**config.mk**
```make
export PLATFORM = asap7
export DESIGN_NAME = branch_resolve_flat
export DESIGN_NICKNAME = d
export VERILOG_FILES = /design/src/rtl/branch_resolve_if.sv /design/src/rtl/branch_resolve.sv /design/src/flat_wrapper.sv
export SDC_FILE = /design/constraint.sdc
export NUM_CORES = 1
export LEC_CHECK = 0
export BUFFER_PORTS_ARGS = -buffer_cell BUFx2_ASAP7_75t_R
export CORE_MARGIN = 1.2
export CORE_UTILIZATION = 41
export CORNER = TC
export CTS_BUF_LIST = BUFx2_ASAP7_75t_R BUFx4_ASAP7_75t_R BUFx8_ASAP7_75t_R
export CTS_CLUSTER_DIAMETER = 10
export CTS_CLUSTER_SIZE = 14
export DETAILED_ROUTE_END_ITERATION = 8
export PLACE_DENSITY = 0.62
export REMOVE_ABC_BUFFERS = 1
export SLEW_MARGIN = 40
export SYNTH_ARGS = -nofsm -noshare
export SYNTH_HDL_FRONTEND = slang
export SYNTH_SLANG_ARGS = --single-unit
```
**constraint.sdc**
```tcl
# times in ps, capacitances in fF
create_clock -name clk -period 615 [get_ports clk]
set_input_delay 92.25 -clock clk [delete_from_list [all_inputs] [get_ports clk]]
set_output_delay 92.25 -clock clk [all_outputs]
set_load 2 [all_outputs]
```
**src/rtl/branch_resolve_if.sv**
```systemverilog
// Handshake/flag bundle between the issue/flag logic and branch_resolve.
// master drives requests and flags; slave returns ready and redirect.
interface branch_resolve_if #(
    parameter int W = 16
);
    logic         flag_issue;
    logic         flag_commit;
    logic         N_flag;
    logic         Z_flag;
    logic         V_flag;
    logic         br_valid;
    logic [2:0]   br_cond;
    logic [W-1:0] br_target;
    logic [W-1:0] br_fallthru;
    logic         flush;
    logic         br_ready;
    logic         redir_valid;
    logic         redir_taken;
    logic [W-1:0] redir_pc;
    logic         pend_err;

    modport master (
        output flag_issue, flag_commit,
        output N_flag, Z_flag, V_flag,
        output br_valid, br_cond, br_target, br_fallthru, flush,
        input  br_ready, redir_valid, redir_taken, redir_pc, pend_err
    );

    modport slave (
        input  flag_issue, flag_commit,
        input  N_flag, Z_flag, V_flag,
        input  br_valid, br_cond, br_target, br_fallthru, flush,
        output br_ready, redir_valid, redir_taken, redir_pc, pend_err
    );
endinterface

```
**src/rtl/branch_resolve.sv**
```systemverilog
// Branch resolution: holds a branch until all flag writers commit, then redirects.
// Optional BRANCH_STATS_EN adds taken_cnt/stall_cnt counters.
module branch_resolve #(
    parameter int W        = 16,
    parameter int MAX_PEND = 3
) (
    input  logic            clk,
    input  logic            rst,
    branch_resolve_if.slave bus
`ifdef BRANCH_STATS_EN
    ,
    output logic [15:0]     taken_cnt,
    output logic [15:0]     stall_cnt
`endif
);

    localparam int CW = $clog2(MAX_PEND + 1);
    localparam logic [CW-1:0] CNT_MAX = CW'(MAX_PEND);

    typedef enum logic [1:0] {
        S_IDLE    = 2'd0,
        S_WAIT    = 2'd1,
        S_RESOLVE = 2'd2
    } state_t;

    state_t        state;
    logic [CW-1:0] pend_cnt;
    logic          pend_err_q;
    logic          rdy_q;
    logic [2:0]    cond_q;
    logic [W-1:0]  tgt_q;
    logic [W-1:0]  ft_q;
    logic          cond_true;
    logic          no_pend;
    logic          fire;

    assign no_pend = (pend_cnt == '0);

    // Outstanding flag-writer scoreboard; saturates high, floors at zero.
    always_ff @(posedge clk or posedge rst) begin
        if (rst) begin
            pend_cnt   <= '0;
            pend_err_q <= 1'b0;
        end else begin
            unique case ({bus.flag_issue, bus.flag_commit})
                2'b10: begin
                    if (pend_cnt == CNT_MAX)
                        pend_err_q <= 1'b1;
                    else
                        pend_cnt <= pend_cnt + 1'b1;
                end
                2'b01: begin
                    if (!no_pend)
                        pend_cnt <= pend_cnt - 1'b1;
                end
                default: ;
            endcase
        end
    end

    // Branch capture / wait / resolve sequencing with registered ready.
    always_ff @(posedge clk or posedge rst) begin
        if (rst) begin
            state  <= S_IDLE;
            rdy_q  <= 1'b1;
            cond_q <= '0;
            tgt_q  <= '0;
            ft_q   <= '0;
        end else begin
            unique case (state)
                S_IDLE: begin
                    if (bus.br_valid && !bus.flush) begin
                        cond_q <= bus.br_cond;
                        tgt_q  <= bus.br_target;
                        ft_q   <= bus.br_fallthru;
                        rdy_q  <= 1'b0;
                        state  <= no_pend ? S_RESOLVE : S_WAIT;
                    end
                end
                S_WAIT: begin
                    if (bus.flush) begin
                        state <= S_IDLE;
                        rdy_q <= 1'b1;
                    end else if (no_pend) begin
                        state <= S_RESOLVE;
                    end
                end
                S_RESOLVE: begin
                    state <= S_IDLE;
                    rdy_q <= 1'b1;
                end
                default: begin
                    state <= S_IDLE;
                    rdy_q <= 1'b1;
                end
            endcase
        end
    end

    // Condition evaluation on the live flag register outputs.
    always_comb begin
        cond_true = 1'b0;
        unique case (cond_q)
            3'b000: cond_true = !bus.Z_flag;
            3'b001: cond_true = bus.Z_flag;
            3'b010: cond_true = !bus.Z_flag && !bus.N_flag;
            3'b011: cond_true = bus.N_flag;
            3'b100: cond_true = bus.Z_flag || (!bus.Z_flag && !bus.N_flag);
            3'b101: cond_true = bus.N_flag || bus.Z_flag;
            3'b110: cond_true = bus.V_flag;
            3'b111: cond_true = 1'b1;
        endcase
    end

    assign fire = (state == S_RESOLVE) && !bus.flush;

    assign bus.br_ready    = rdy_q;
    assign bus.redir_valid = fire;
    assign bus.redir_taken = fire && cond_true;
    assign bus.redir_pc    = !fire    ? '0    :
                             cond_true ? tgt_q : ft_q;
    assign bus.pend_err    = pend_err_q;

`ifdef BRANCH_STATS_EN
    // Taken redirects and WAIT-cycle stalls, both free-running wraps.
    always_ff @(posedge clk or posedge rst) begin
        if (rst) begin
            taken_cnt <= '0;
            stall_cnt <= '0;
        end else begin
            if (state == S_WAIT)
                stall_cnt <= stall_cnt + 16'd1;
            if (fire && cond_true)
                taken_cnt <= taken_cnt + 16'd1;
        end
    end
`endif

endmodule

```
**src/flat_wrapper.sv**
```systemverilog
// flat-port wrapper written by rule: the top's interface ports become plain ports
module branch_resolve_flat 
#(
    parameter int W        = 16,
    parameter int MAX_PEND = 3
)
  (clk, rst, bus_flag_issue, bus_flag_commit, bus_N_flag, bus_Z_flag, bus_V_flag, bus_br_valid, bus_br_cond, bus_br_target, bus_br_fallthru, bus_flush, bus_br_ready, bus_redir_valid, bus_redir_taken, bus_redir_pc, bus_pend_err);
  branch_resolve_if #(.W(W)) bus_i ();
  input  logic clk;
  input  logic rst;
  input wire logic [$bits(bus_i.flag_issue)-1:0] bus_flag_issue;
  input wire logic [$bits(bus_i.flag_commit)-1:0] bus_flag_commit;
  input wire logic [$bits(bus_i.N_flag)-1:0] bus_N_flag;
  input wire logic [$bits(bus_i.Z_flag)-1:0] bus_Z_flag;
  input wire logic [$bits(bus_i.V_flag)-1:0] bus_V_flag;
  input wire logic [$bits(bus_i.br_valid)-1:0] bus_br_valid;
  input wire logic [$bits(bus_i.br_cond)-1:0] bus_br_cond;
  input wire logic [$bits(bus_i.br_target)-1:0] bus_br_target;
  input wire logic [$bits(bus_i.br_fallthru)-1:0] bus_br_fallthru;
  input wire logic [$bits(bus_i.flush)-1:0] bus_flush;
  output wire logic [$bits(bus_i.br_ready)-1:0] bus_br_ready;
  output wire logic [$bits(bus_i.redir_valid)-1:0] bus_redir_valid;
  output wire logic [$bits(bus_i.redir_taken)-1:0] bus_redir_taken;
  output wire logic [$bits(bus_i.redir_pc)-1:0] bus_redir_pc;
  output wire logic [$bits(bus_i.pend_err)-1:0] bus_pend_err;
  assign bus_i.flag_issue = bus_flag_issue;
  assign bus_i.flag_commit = bus_flag_commit;
  assign bus_i.N_flag = bus_N_flag;
  assign bus_i.Z_flag = bus_Z_flag;
  assign bus_i.V_flag = bus_V_flag;
  assign bus_i.br_valid = bus_br_valid;
  assign bus_i.br_cond = bus_br_cond;
  assign bus_i.br_target = bus_br_target;
  assign bus_i.br_fallthru = bus_br_fallthru;
  assign bus_i.flush = bus_flush;
  assign bus_br_ready = bus_i.br_ready;
  assign bus_redir_valid = bus_i.redir_valid;
  assign bus_redir_taken = bus_i.redir_taken;
  assign bus_redir_pc = bus_i.redir_pc;
  assign bus_pend_err = bus_i.pend_err;
  branch_resolve #(.W(W), .MAX_PEND(MAX_PEND)) u_core (.clk(clk), .rst(rst), .bus(bus_i));
endmodule
```
**asap7_excerpts/config.mk**
```make
# From asap7/config.mk (excerpt)
# A value set with ?= is a default, which the design's own settings replace.
export DONT_USE_CELLS          = *x1p*_ASAP7* *xp*_ASAP7*
export DONT_USE_CELLS          += SDF* ICG*
export PLACE_DENSITY ?= 0.60
export MIN_ROUTING_LAYER       ?= M2
export MIN_CLK_ROUTING_LAYER   ?= M4
export MAX_ROUTING_LAYER       ?= M7
```
**asap7_excerpts/tech.lef**
```lef
# From asap7/lef/asap7_tech_1x_201209.lef (excerpt)
LAYER M2
  TYPE ROUTING ;
  DIRECTION HORIZONTAL ;
  WIDTH 0.018 ;
  PITCH 0.045 0.036 ;
END M2
LAYER M3
  TYPE ROUTING ;
  DIRECTION VERTICAL ;
  PITCH 0.036 ;
  WIDTH 0.018 ;
END M3
LAYER M4
  TYPE ROUTING ;
  DIRECTION HORIZONTAL ;
  PITCH 0.048 ;
  WIDTH 0.024 ;
END M4
LAYER M5
  TYPE ROUTING ;
  DIRECTION VERTICAL ;
  PITCH 0.048 ;
  WIDTH 0.024 ;
END M5
LAYER M6
  TYPE ROUTING ;
  DIRECTION HORIZONTAL ;
  PITCH 0.064 ;
  WIDTH 0.032 ;
END M6
LAYER M7
  TYPE ROUTING ;
  DIRECTION VERTICAL ;
  PITCH 0.064 ;
  WIDTH 0.032 ;
  TYPE ROUTING ;
  DIRECTION VERTICAL ;
END M7
# From asap7/lef/asap7sc7p5t_28_R_1x_220121a.lef (excerpt)
SITE asap7sc7p5t
  CLASS CORE ;
  SIZE 0.054 BY 0.270 ;
END asap7sc7p5t
```
**asap7_excerpts/setRC.tcl**
```tcl
# From asap7/setRC.tcl (excerpt)
# Resistance in kohm and capacitance in fF, per um of wire. Final timing uses extracted values instead.
set_layer_rc -layer M2 -resistance 4.62311E-02 -capacitance 1.84542E-01
set_layer_rc -layer M3 -resistance 3.63251E-02 -capacitance 1.53955E-01
set_layer_rc -layer M4 -resistance 2.03083E-02 -capacitance 1.89434E-01
set_layer_rc -layer M5 -resistance 1.93005E-02 -capacitance 1.71593E-01
set_layer_rc -layer M6 -resistance 1.18619E-02 -capacitance 1.76146E-01
set_layer_rc -layer M7 -resistance 1.25311E-02 -capacitance 1.47030E-01
set_wire_rc -signal -resistance 3.23151E-02 -capacitance 1.73323E-01
set_wire_rc -clock -resistance 5.13971E-02 -capacitance 1.44549E-01
```
**asap7_excerpts/cells.lib**
```liberty
/* Excerpt of the cell library that the flow read, with its values unchanged. Cells: for some kinds
   of gate, the type with the most instances after synthesis (run 1). Some cells of the worst setup
   path after synthesis (run 1) are included. Some of that path's arcs have their delay table, in
   full. Units and nominal conditions, the same in each file, are given once. Other cells,
   attributes and tables are omitted. */
/* asap7/lib/NLDM/asap7sc7p5t_INVBUF_RVT_TT_nldm_220122.lib.gz */
library (asap7sc7p5t_INVBUF_RVT_TT_nldm_211120) {
  delay_model : table_lookup;
  capacitive_load_unit (1,ff);
  leakage_power_unit : "1pW";
  time_unit : "1ps";
  voltage_unit : "1V";
  input_threshold_pct_fall : 50;
  input_threshold_pct_rise : 50;
  nom_temperature : 25;
  nom_voltage : 0.7;
  output_threshold_pct_fall : 50;
  output_threshold_pct_rise : 50;
  slew_lower_threshold_pct_fall : 10;
  slew_lower_threshold_pct_rise : 10;
  slew_upper_threshold_pct_fall : 90;
  slew_upper_threshold_pct_rise : 90;
  operating_conditions (PVT_0P7V_25C) {
    process : 1;
    temperature : 25;
    voltage : 0.7;
  }
  lu_table_template (delay_template_7x7_x1) {
    variable_1 : input_net_transition;
    variable_2 : total_output_net_capacitance;
  }
  cell (BUFx6f_ASAP7_75t_R) {
    area : 0.1458;
    pin (Y) {
      direction : output;
      function : "A";
      max_capacitance : 184.32;
      timing () {
        related_pin : "A";
        timing_sense : positive_unate;
        timing_type : combinational;
        cell_fall (delay_template_7x7_x1) {
          index_1 ("5, 10, 20, 40, 80, 160, 320");
          index_2 ("2.88, 5.76, 11.52, 23.04, 46.08, 92.16, 184.32");
          values ( \
            "15.8558, 18.1043, 21.8641, 28.5753, 41.4033, 66.7055, 117.228", \
            "17.6858, 19.9362, 23.7036, 30.4251, 43.2495, 68.5685, 119.083", \
            "21.2604, 23.4789, 27.2467, 33.9522, 46.7578, 72.028, 122.543", \
            "27.2737, 29.6023, 33.501, 40.2615, 53.0502, 78.4474, 128.971", \
            "35.5785, 38.1133, 42.1747, 49.1103, 61.9839, 87.2891, 137.748", \
            "46.8189, 49.6562, 54.0969, 61.3466, 74.2953, 99.6163, 150.213", \
            "62.2754, 65.5446, 70.569, 78.3292, 91.6669, 116.761, 167" \
          );
        }
      }
    }
    pin (A) {
      direction : input;
      capacitance : 1.20287;
    }
  }
  cell (INVx1_ASAP7_75t_R) {
    area : 0.04374;
    pin (Y) {
      direction : output;
      function : "!A";
      max_capacitance : 46.08;
      timing () {
        related_pin : "A";
        timing_sense : negative_unate;
        timing_type : combinational;
        cell_fall (delay_template_7x7_x1) {
          index_1 ("5, 10, 20, 40, 80, 160, 320");
          index_2 ("0.72, 1.44, 2.88, 5.76, 11.52, 23.04, 46.08");
          values ( \
            "6.00518, 8.39622, 13.0781, 22.4237, 41.1426, 78.379, 153.031", \
            "7.71302, 10.1596, 14.8368, 24.1492, 42.761, 80.0613, 154.617", \
            "10.1061, 13.3743, 18.4017, 27.697, 46.399, 83.5346, 158.105", \
            "13.269, 17.8226, 24.5832, 35.049, 53.655, 90.7296, 165.181", \
            "17.3575, 23.7179, 33.1966, 47.1425, 68.0362, 105.158, 179.514", \
            "22.5185, 31.2389, 44.3655, 63.7283, 92.1292, 134.491, 208.906", \
            "28.6074, 40.4989, 58.5851, 85.3283, 124.678, 182.428, 267.697" \
          );
        }
      }
    }
    pin (A) {
      direction : input;
      capacitance : 0.619928;
    }
  }
}
/* asap7/lib/NLDM/asap7sc7p5t_OA_RVT_TT_nldm_211120.lib.gz */
library (asap7sc7p5t_OA_RVT_TT_nldm_211120) {
  lu_table_template (delay_template_7x7_x1) {
    variable_1 : input_net_transition;
    variable_2 : total_output_net_capacitance;
  }
  cell (OA211x2_ASAP7_75t_R) {
    area : 0.11664;
    pin (Y) {
      direction : output;
      function : "(A1 * B * C) + (A2 * B * C)";
      max_capacitance : 92.16;
      timing () {
        related_pin : "A2";
        timing_sense : positive_unate;
        timing_type : combinational;
        cell_fall (delay_template_7x7_x1) {
          index_1 ("5, 10, 20, 40, 80, 160, 320");
          index_2 ("1.44, 2.88, 5.76, 11.52, 23.04, 46.08, 92.16");
          values ( \
            "31.5578, 35.5282, 41.8861, 52.5695, 72.0952, 109.872, 184.95", \
            "32.887, 36.8456, 43.1907, 53.945, 73.4635, 111.245, 186.321", \
            "35.7935, 39.7477, 46.1009, 56.8596, 76.3913, 114.163, 189.254", \
            "42.454, 46.3592, 52.7151, 63.1819, 82.8913, 120.75, 195.743", \
            "53.2941, 57.3994, 63.9327, 74.7721, 94.315, 132.015, 206.982", \
            "68.507, 72.948, 79.8174, 90.9587, 110.754, 148.618, 223.711", \
            "90.3945, 95.163, 102.684, 114.278, 134.36, 172.45, 247.637" \
          );
        }
      }
    }
    pin (A1) {
      direction : input;
      capacitance : 0.488092;
    }
    pin (A2) {
      direction : input;
      capacitance : 0.516908;
    }
    pin (B) {
      direction : input;
      capacitance : 0.393812;
    }
    pin (C) {
      direction : input;
      capacitance : 0.404454;
    }
  }
  cell (OA21x2_ASAP7_75t_R) {
    area : 0.10206;
    leakage_power () {
      value : 177.822;
    }
    pin (Y) {
      direction : output;
      function : "(A1 * B) + (A2 * B)";
      max_capacitance : 92.16;
    }
    pin (A1) {
      direction : input;
      capacitance : 0.554684;
    }
    pin (A2) {
      direction : input;
      capacitance : 0.584891;
    }
    pin (B) {
      direction : input;
      capacitance : 0.572654;
    }
  }
}
/* asap7/lib/NLDM/asap7sc7p5t_SEQ_RVT_TT_nldm_220123.lib */
library (asap7sc7p5t_SEQ_RVT_TT_nldm_220123) {
  cell (DFFASRHQNx1_ASAP7_75t_R) {
    area : 0.37908;
    leakage_power () {
      value : 288.555;
    }
    pin (QN) {
      direction : output;
      function : "IQN";
      max_capacitance : 46.08;
    }
    pin (CLK) {
      direction : input;
      capacitance : 0.462899;
    }
    pin (D) {
      direction : input;
      capacitance : 0.561679;
    }
    pin (RESETN) {
      direction : input;
      capacitance : 0.73979;
    }
    pin (SETN) {
      direction : input;
      capacitance : 1.07945;
    }
    ff (IQN,IQNN) {
      clear : "!SETN";
      clocked_on : "CLK";
      next_state : "!D";
      preset : "!RESETN";
    }
  }
}
/* asap7/lib/NLDM/asap7sc7p5t_SIMPLE_RVT_TT_nldm_211120.lib.gz */
library (asap7sc7p5t_SIMPLE_RVT_TT_nldm_211120) {
  cell (NAND2x1_ASAP7_75t_R) {
    area : 0.08748;
    leakage_power () {
      value : 91.2355;
    }
    pin (Y) {
      direction : output;
      function : "(!A) + (!B)";
      max_capacitance : 46.08;
    }
    pin (A) {
      direction : input;
      capacitance : 0.990183;
    }
    pin (B) {
      direction : input;
      capacitance : 0.990331;
    }
  }
}
```
* The excerpt's cells in the synthesized netlist (run 1)
** Instances and area
- DFFASRHQNx1 :: count 41, area of all instances 15.542 µm²
- OA21x2 :: count 38, area of all instances 3.878 µm²
- NAND2x1 :: count 37, area of all instances 3.237 µm²
- INVx1 :: count 31, area of all instances 1.356 µm²
- OA211x2 :: count 19, area of all instances 2.216 µm²
- BUFx6f :: count 3, area of all instances 0.437 µm²
- types not in the excerpt (14) :: count 70, area of all instances 6.619 µm²
- all cells :: count 239, area of all instances 33.286 µm²

* Cell delays on the worst setup path before layout (run 1)
No wires, ideal clock.
** Start of the path
- Path type :: input to output
- Arrival at the input port :: 92.2 ps
** Arcs
- INVx1 :: arc A to Y, transitions rise to fall, slew at the input 0.0 ps, fanout 3, load 1.59 fF, cell delay 7.1 ps
- OA211x2 :: arc A2 to Y, transitions fall to fall, slew at the input 11.7 ps, fanout 1, load 0.57 fF, cell delay 31.0 ps
- AO21x1 :: arc B to Y, transitions fall to fall, slew at the input 12.6 ps, fanout 1, load 1.20 fF, cell delay 24.8 ps
- BUFx6f :: arc A to Y, transitions fall to fall, slew at the input 13.0 ps, fanout 8, load 5.01 fF, cell delay 20.4 ps
- AOI21x1 :: arc A2 to Y, transitions fall to rise, slew at the input 10.4 ps, fanout 8, load 4.82 fF, cell delay 27.7 ps
- BUFx6f :: arc A to Y, transitions rise to rise, slew at the input 48.0 ps, fanout 10, load 5.67 fF, cell delay 28.5 ps
- OA211x2 :: arc A2 to Y, transitions rise to rise, slew at the input 13.9 ps, fanout 1, load 2.00 fF, cell delay 29.7 ps
** End of the path
- Arrival time :: 261.5 ps
- Required time :: 522.8 ps
- Path slack :: 261.2 ps

==> results of run 1 <==
per-stage QoR:
step | cells | setup WS, ps
5_1_grt | 402 | 82.7
4_1_cts | 402 | 104
2_1_floorplan | 261 | 187
3_5_place_dp | 394 | 144
3_3_place_gp | 391 | 147
6_report | 402 | 107
metal layers:
metal | share of wire (%) | vias up | routed length, um
M3 | 45 | 123 | 303
M7 | 0 | - | 0
M5 | 6.0 | 0 | 40
M6 | 0 | 0 | 0
M2 | 39 | 1338 | 264
M4 | 8.8 | 35 | 59
M1 | - | 949 | -
flip-flops by register name, indices dropped and copies added, names as in the netlist:
name / cells
u_core.pend_cnt: 2
u_core.state: 2
u_core.bus.br_ready: 1
u_core.tgt_q: 16
u_core.cond_q: 3
u_core.bus.pend_err: 1
u_core.ft_q: 16
area by class of cell:
class                      instances  share of cell area [%]
sequential                        41                    37.7
multi-input combinational        147                    35.6
timing repair buffer              69                    13.0
tap                               64                    4.53
tie                               41                    4.35
inverter                          32                    3.47
clock buffer                       6                    1.06
clock inverter                     2                   0.283
power breakdown:
| group | internal (mW) | switching [mW] | leakage, nW |
|---|---|---|---|
| clock | 0.0107 | 0.0255 | 0.512 |
| sequential | 0.115 | 0.0273 | 7.70 |
| combinational | 0.0654 | 0.0644 | 20.6 |
how the worst max path moves through the flow:
stage	slack [ps]	depth (start not counted)	end
2_1_floorplan	187	3	u_core.cond_q[0]$_DFFE_PP0P_
3_3_place_gp	147	7	bus_redir_pc[6]
3_5_place_dp	144	7	bus_redir_pc[6]
4_1_cts	104	6	bus_redir_pc[6]
5_1_grt	83	6	bus_redir_pc[6]
6_report	107	6	bus_redir_pc[4]
placed cells by master, fill, tap and decap left out:
cell          n
BUFx2        69
DFFASRHQNx1  41
TIEHIx1      41
OA21x2       38
NAND2x1      37
INVx1        30
AO21x1       23
OA211x2      19
OAI21x1      16
AND3x1        4
INVx2         4
BUFx6f        4
OR4x1         2
OR3x1         2
NOR2x1        2
BUFx3         2
XNOR2x2       1
AO221x1       1
NOR2x2        1
AOI21x1       1
cells by family after synthesis:
| kind of cell | after synthesis | synth area share [%] |
|---|---|---|
| AOI/OAI and AO/OA | 98 | 30.7 |
| buffers and inverters | 50 | 9.07 |
| and+or+nand+nor | 48 | 12.9 |
| DFF | 41 | 46.7 |
| xor gates and xnor gates | 1 | 0.482 |
| other | 1 | 0.131 |
==> impl_metrics.json, run 1 <==
{
  "grt_max_degree": 44,
  "die_x_um": 11.4,
  "drv_cap": 0,
  "crit_path_top_delay_cell": "DFFASRHQNx1",
  "syn-instance-count": 239,
  "ys_async_sr_fraction_pct": 100,
  "outcome": "finished, final reports clean",
  "worstHoldPathCells": 2,
  "finalCriticalPeriod_ps": 508,
  "yosys-top-cells-count": "41 x DFFASRHQNx1, 38 x OA21x2, 37 x NAND2x1",
  "grtUsagem2_pct": 13.6,
  "postCtsSetupBuffers": 0,
  "firstDrtPassIters": 4,
  "grt_pass1_vias": 2394,
  "rsz0062_at_grt": "no",
  "drtIter0Drc": 56,
  "clkTransAtPathRegs_ps": 39,
  "crit_buf_inv": 2,
  "use_m3_pct": 12.4,
  "seq_area_um2": 15.5,
  "clk_latency_ps": 55,
  "hpwl_um": 474,
  "ff2ff_path_depth": 5,
  "yosysSeqAreaShare_pct": 46.7,
  "path_max_fanout": 19,
  "nets": 381,
  "antennaDiodeCount": 0,
  "wl_um": 669,
  "fmax_mhz": 1970,
  "cts_tree": "built",
  "crit_type": "flop to output pin",
  "synthTopCellsByArea": "DFFASRHQNx1 47%, OA21x2 12%, NAND2x1 9.7%, OA211x2 6.7%, AO21x1 6.0%",
  "port_buffers": 63,
  "busiest_layer": "M2",
  "fin_skew_ps": 6.67,
  "postSynthAreaPerCell_um2": 0.139,
  "end_kind": "output pin",
  "worstPathArrival_ps": 416,
  "synthFlopType": "DFFASRHQNx1",
  "startpoint_type": "flop",
  "grt_usage_pct": 6.43,
  "crit_path_max_incr_delay_ps": 126,
  "wl_per_cell_um": 1.66,
  "grt.m4_usage_pct": 2.60,
  "route.antenna.remaining_nets": 0,
  "final_core_util_pct": 53.2,
  "reg2reg_to": "u_core.tgt_q[7]$_DFFE_PP0P_",
  "setup_tns_ps": 0,
  "setup.worst_path.start": "u_core.cond_q[0]$_DFFE_PP0P_",
  "cts_root_buf": "BUFx2",
  "timing.hold.worst.start": "bus_br_target[1]",
  "drive_gt1_share_pct": 40.8,
  "htreeDepth": 2,
  "drc": 0,
  "min_path_type": "input pin to flop",
  "peakVddDrop_uv": 1440,
  "grt_pass1_wl_mm": 1.11,
  "cts.sinks": 41,
  "place_area_um2": 40.7,
  "slew_headroom_pct": 54.2,
  "rows": 32,
  "synth_area_leader_cell": "DFFASRHQNx1",
  "gp_congestion": 0.538,
  "grt-ovfl-total": 0,
  "leakagePower_nw": 28.8,
  "syn_area_um2": 33.3,
  "fin_crit_sh_pct": 82.6,
  "synth_cell_types": 20,
  "setup-violations-final": 0,
  "yosys.area.top_type_share_pct": 46.7,
  "start_util_pct": 43.0,
  "dieArea_um2": 130,
  "cts_made_buffers": 5,
  "cp_cell_sequence": "AO21x1, BUFx3, NOR2x2, AOI21x1, OA211x2, BUFx2",
  "die_h_um": 11.4,
  "yosysWarnings": 1,
  "final_area_um2": 41.2,
  "ctsHoldBuffers": 0,
  "core-area_um2": 77.4,
  "hold_path_end": "u_core.tgt_q[1]$_DFFE_PP0P_",
  "hold_violations": 0,
  "area_growth_pct": 23.8,
  "power.total_mw": 0.309,
  "cts_resized": 0,
  "cts_buffer_depth": 2,
  "cp_top_family": "compound AO/OA/AOI/OAI gates",
  "holdWs_ps": 51.9,
  "power.density_mw_per_mm2": 7490,
  "regToRegSetupSlack_ps": 353,
  "multiInputGateArea_um2": 14.7,
  "vias_per_cell": 6.08,
  "ys_ff_latch": 41,
  "synth.most_common_cell": "DFFASRHQNx1",
  "required_ps": 523,
  "boundaryPins": 64,
  "tightest_slew_ps": 147,
  "r2r_start": "u_core.state[0]$_DFFE_PP0P_",
  "fill_cells": 471,
  "finalMaxSlewViolations": 0,
  "vias": 2445
}
No activity file was read; power rests on OpenSTA's default activity.
==> run 2: changes to the inputs <==
--- a/config.mk
+++ b/config.mk
@@ -13,7 +13,7 @@
 export CTS_CLUSTER_DIAMETER = 10
 export CTS_CLUSTER_SIZE = 14
 export DETAILED_ROUTE_END_ITERATION = 8
-export PLACE_DENSITY = 0.62
+export PLACE_DENSITY = 0.64
 export REMOVE_ABC_BUFFERS = 1
 export SLEW_MARGIN = 40
 export SYNTH_ARGS = -nofsm -noshare
==> constraint.sdc (replaced) <==
# times in ps, capacitances in fF
create_clock -name clk -period 439 [get_ports clk]
set_input_delay 65.85 -clock clk [delete_from_list [all_inputs] [get_ports clk]]
set_output_delay 65.85 -clock clk [all_outputs]
set_load 2 [all_outputs]
==> run 2 against run 1 <==
Effect of this change: die area unchanged; sequential power grew 36%; worst setup slack lost 84 ps; routed wire length down 1.3%; critical endpoint is now bus_redir_pc[9]; largest power group is now combinational logic; highest routed layer unchanged.
==> impl_metrics.json, run 2 (synthesis results as in run 1) <==
{
  "final_area_um2": 41.3,
  "holdWs_ps": 25.6,
  "die_h_um": 11.4,
  "crit_type": "flop to output pin",
  "vias": 2420,
  "drive_gt1_share_pct": 40.9,
  "cts_buffer_depth": 2,
  "rows": 32,
  "core-area_um2": 77.4,
  "clkTransAtPathRegs_ps": 39,
  "area_growth_pct": 24.1,
  "tightest_slew_ps": 159,
  "worstPathArrival_ps": 350,
  "worstHoldPathCells": 2,
  "antennaDiodeCount": 0,
  "hold_violations": 0,
  "leakagePower_nw": 28.7,
  "fin_skew_ps": 4.88,
  "startpoint_type": "flop",
  "nets": 383,
  "place_ws_ps": 53.1,
  "clk_latency_ps": 53,
  "postLayoutSetupSlackWorst_ps": 23.0,
  "boundaryPins": 64,
  "largestRegisters": "u_core.ft_q (16), u_core.tgt_q (16), u_core.cond_q (3)",
  "grt_pass1_vias": 2236,
  "grt_usage_pct": 6.33,
  "cts_root_buf": "BUFx2",
  "cts.sinks": 41,
  "drv_cap": 0,
  "outcome": "finished, final reports clean",
  "htreeDepth": 2,
  "vias_per_cell": 5.99,
  "rsz0062_at_grt": "no",
  "ctsHoldBuffers": 0,
  "min_path_type": "input pin to flop",
  "drc": 0,
  "setup_tns_ps": 0,
  "final_cell_mix": "69 x BUFx2, 41 x DFFASRHQNx1, 41 x TIEHIx1, 38 x OA21x2, 37 x NAND2x1",
  "peakVddDrop_uv": 2290,
  "port_buffers": 63,
  "end_kind": "output pin",
  "setup-violations-final": 0,
  "slew_headroom_pct": 50.5,
  "cts_made_buffers": 5,
  "power.density_mw_per_mm2": 10700,
  "place_area_um2": 40.5,
  "grt_pass1_wl_mm": 1.09,
  "finalCriticalPeriod_ps": 416,
  "dieArea_um2": 130,
  "path_max_fanout": 16,
  "cts_tree": "built",
  "required_ps": 373,
  "ff2ff_path_depth": 5,
  "power.total_mw": 0.441,
  "grt-ovfl-total": 0,
  "hpwl_um": 468,
  "start_util_pct": 43.0,
  "die_x_um": 11.4,
  "wl_um": 660,
  "finalMaxSlewViolations": 0,
  "gp_congestion": 0.519,
  "firstDrtPassIters": 2,
  "drtIter0Drc": 41,
  "layout_commonest_cell": "BUFx2",
  "wl_per_cell_um": 1.63,
  "fin_crit_sh_pct": 94.8,
  "grt_max_degree": 71,
  "route.antenna.remaining_nets": 0,
  "fmax_mhz": 2400
}
[run 2: cell count changes in the layout (fill, tap and decap cells not counted), sizes merged]
cell | before | now
BUF | 75 | 77
[run 2: power by group]
part / switching [mW] / total (mW) / internal (mW)
logic: 0.0964 / 0.196 / 0.0994
registers: 0.0334 / 0.195 / 0.161
clock network: 0.0354 / 0.0504 / 0.0150
total: 0.165 / 0.441 / 0.276
[run 2: final timing paths]
kind                                            startpoint  slack, ps                               to
setup / recovery              u_core.cond_q[1]$_DFFE_PP0P_         23                  bus_redir_pc[9]
hold / removal                              bus_br_cond[1]         26     u_core.cond_q[1]$_DFFE_PP0P_
setup reg to reg               u_core.state[0]$_DFFE_PP0P_        167      u_core.ft_q[14]$_DFFE_PP0P_
hold reg to reg            u_core.bus.pend_err$_DFFE_PP0P_         54  u_core.bus.pend_err$_DFFE_PP0P_
max in group asynchronous                              rst        306       u_core.ft_q[2]$_DFFE_PP0P_
min in group asynchronous                              rst         27  u_core.bus.pend_err$_DFFE_PP0P_
[run 2: per-layer routing]
layer,part of all wire [%],global-route usage (%),wire (um)
M7,0,0,0
M6,0,0,0
M5,5.2,2.53,34
M4,10,2.30,67
M3,43,11.1,282
M2,42,15.3,276
[run 2: area by class of cell]
cell class | count | area, um2
fill | 461 | 36.1
sequential | 41 | 15.5
multi-input combinational | 147 | 14.7
timing repair buffer | 71 | 5.47
tap | 64 | 1.87
tie | 41 | 1.79
inverter | 32 | 1.41
clock buffer | 6 | 0.437
clock inverter | 2 | 0.117
[run 2: worst max-delay path, cell delays in order, from the launching register on]
cell	delay, ps
DFFASRHQNx1	89
NAND2x1	23
OA211x2	35
BUFx3	45
OAI21x1	16
AO21x1	25
OA211x2	35
BUFx2	24
[run 2: what timing repair did]
item / CTS / global route
gates resized for setup: 0 / 0
endpoints found under the hold margin: 0 / 0
setup buffers: 0 / 2
endpoints found under the setup margin: 0 / 16
[run 2: per-stage QoR]
step	util [%]	instances
after CTS	53.0	402
after global placement	52.3	394
after detailed placement	52.3	394
after floorplan	-	261
after global routing	53.4	404
final	53.4	404
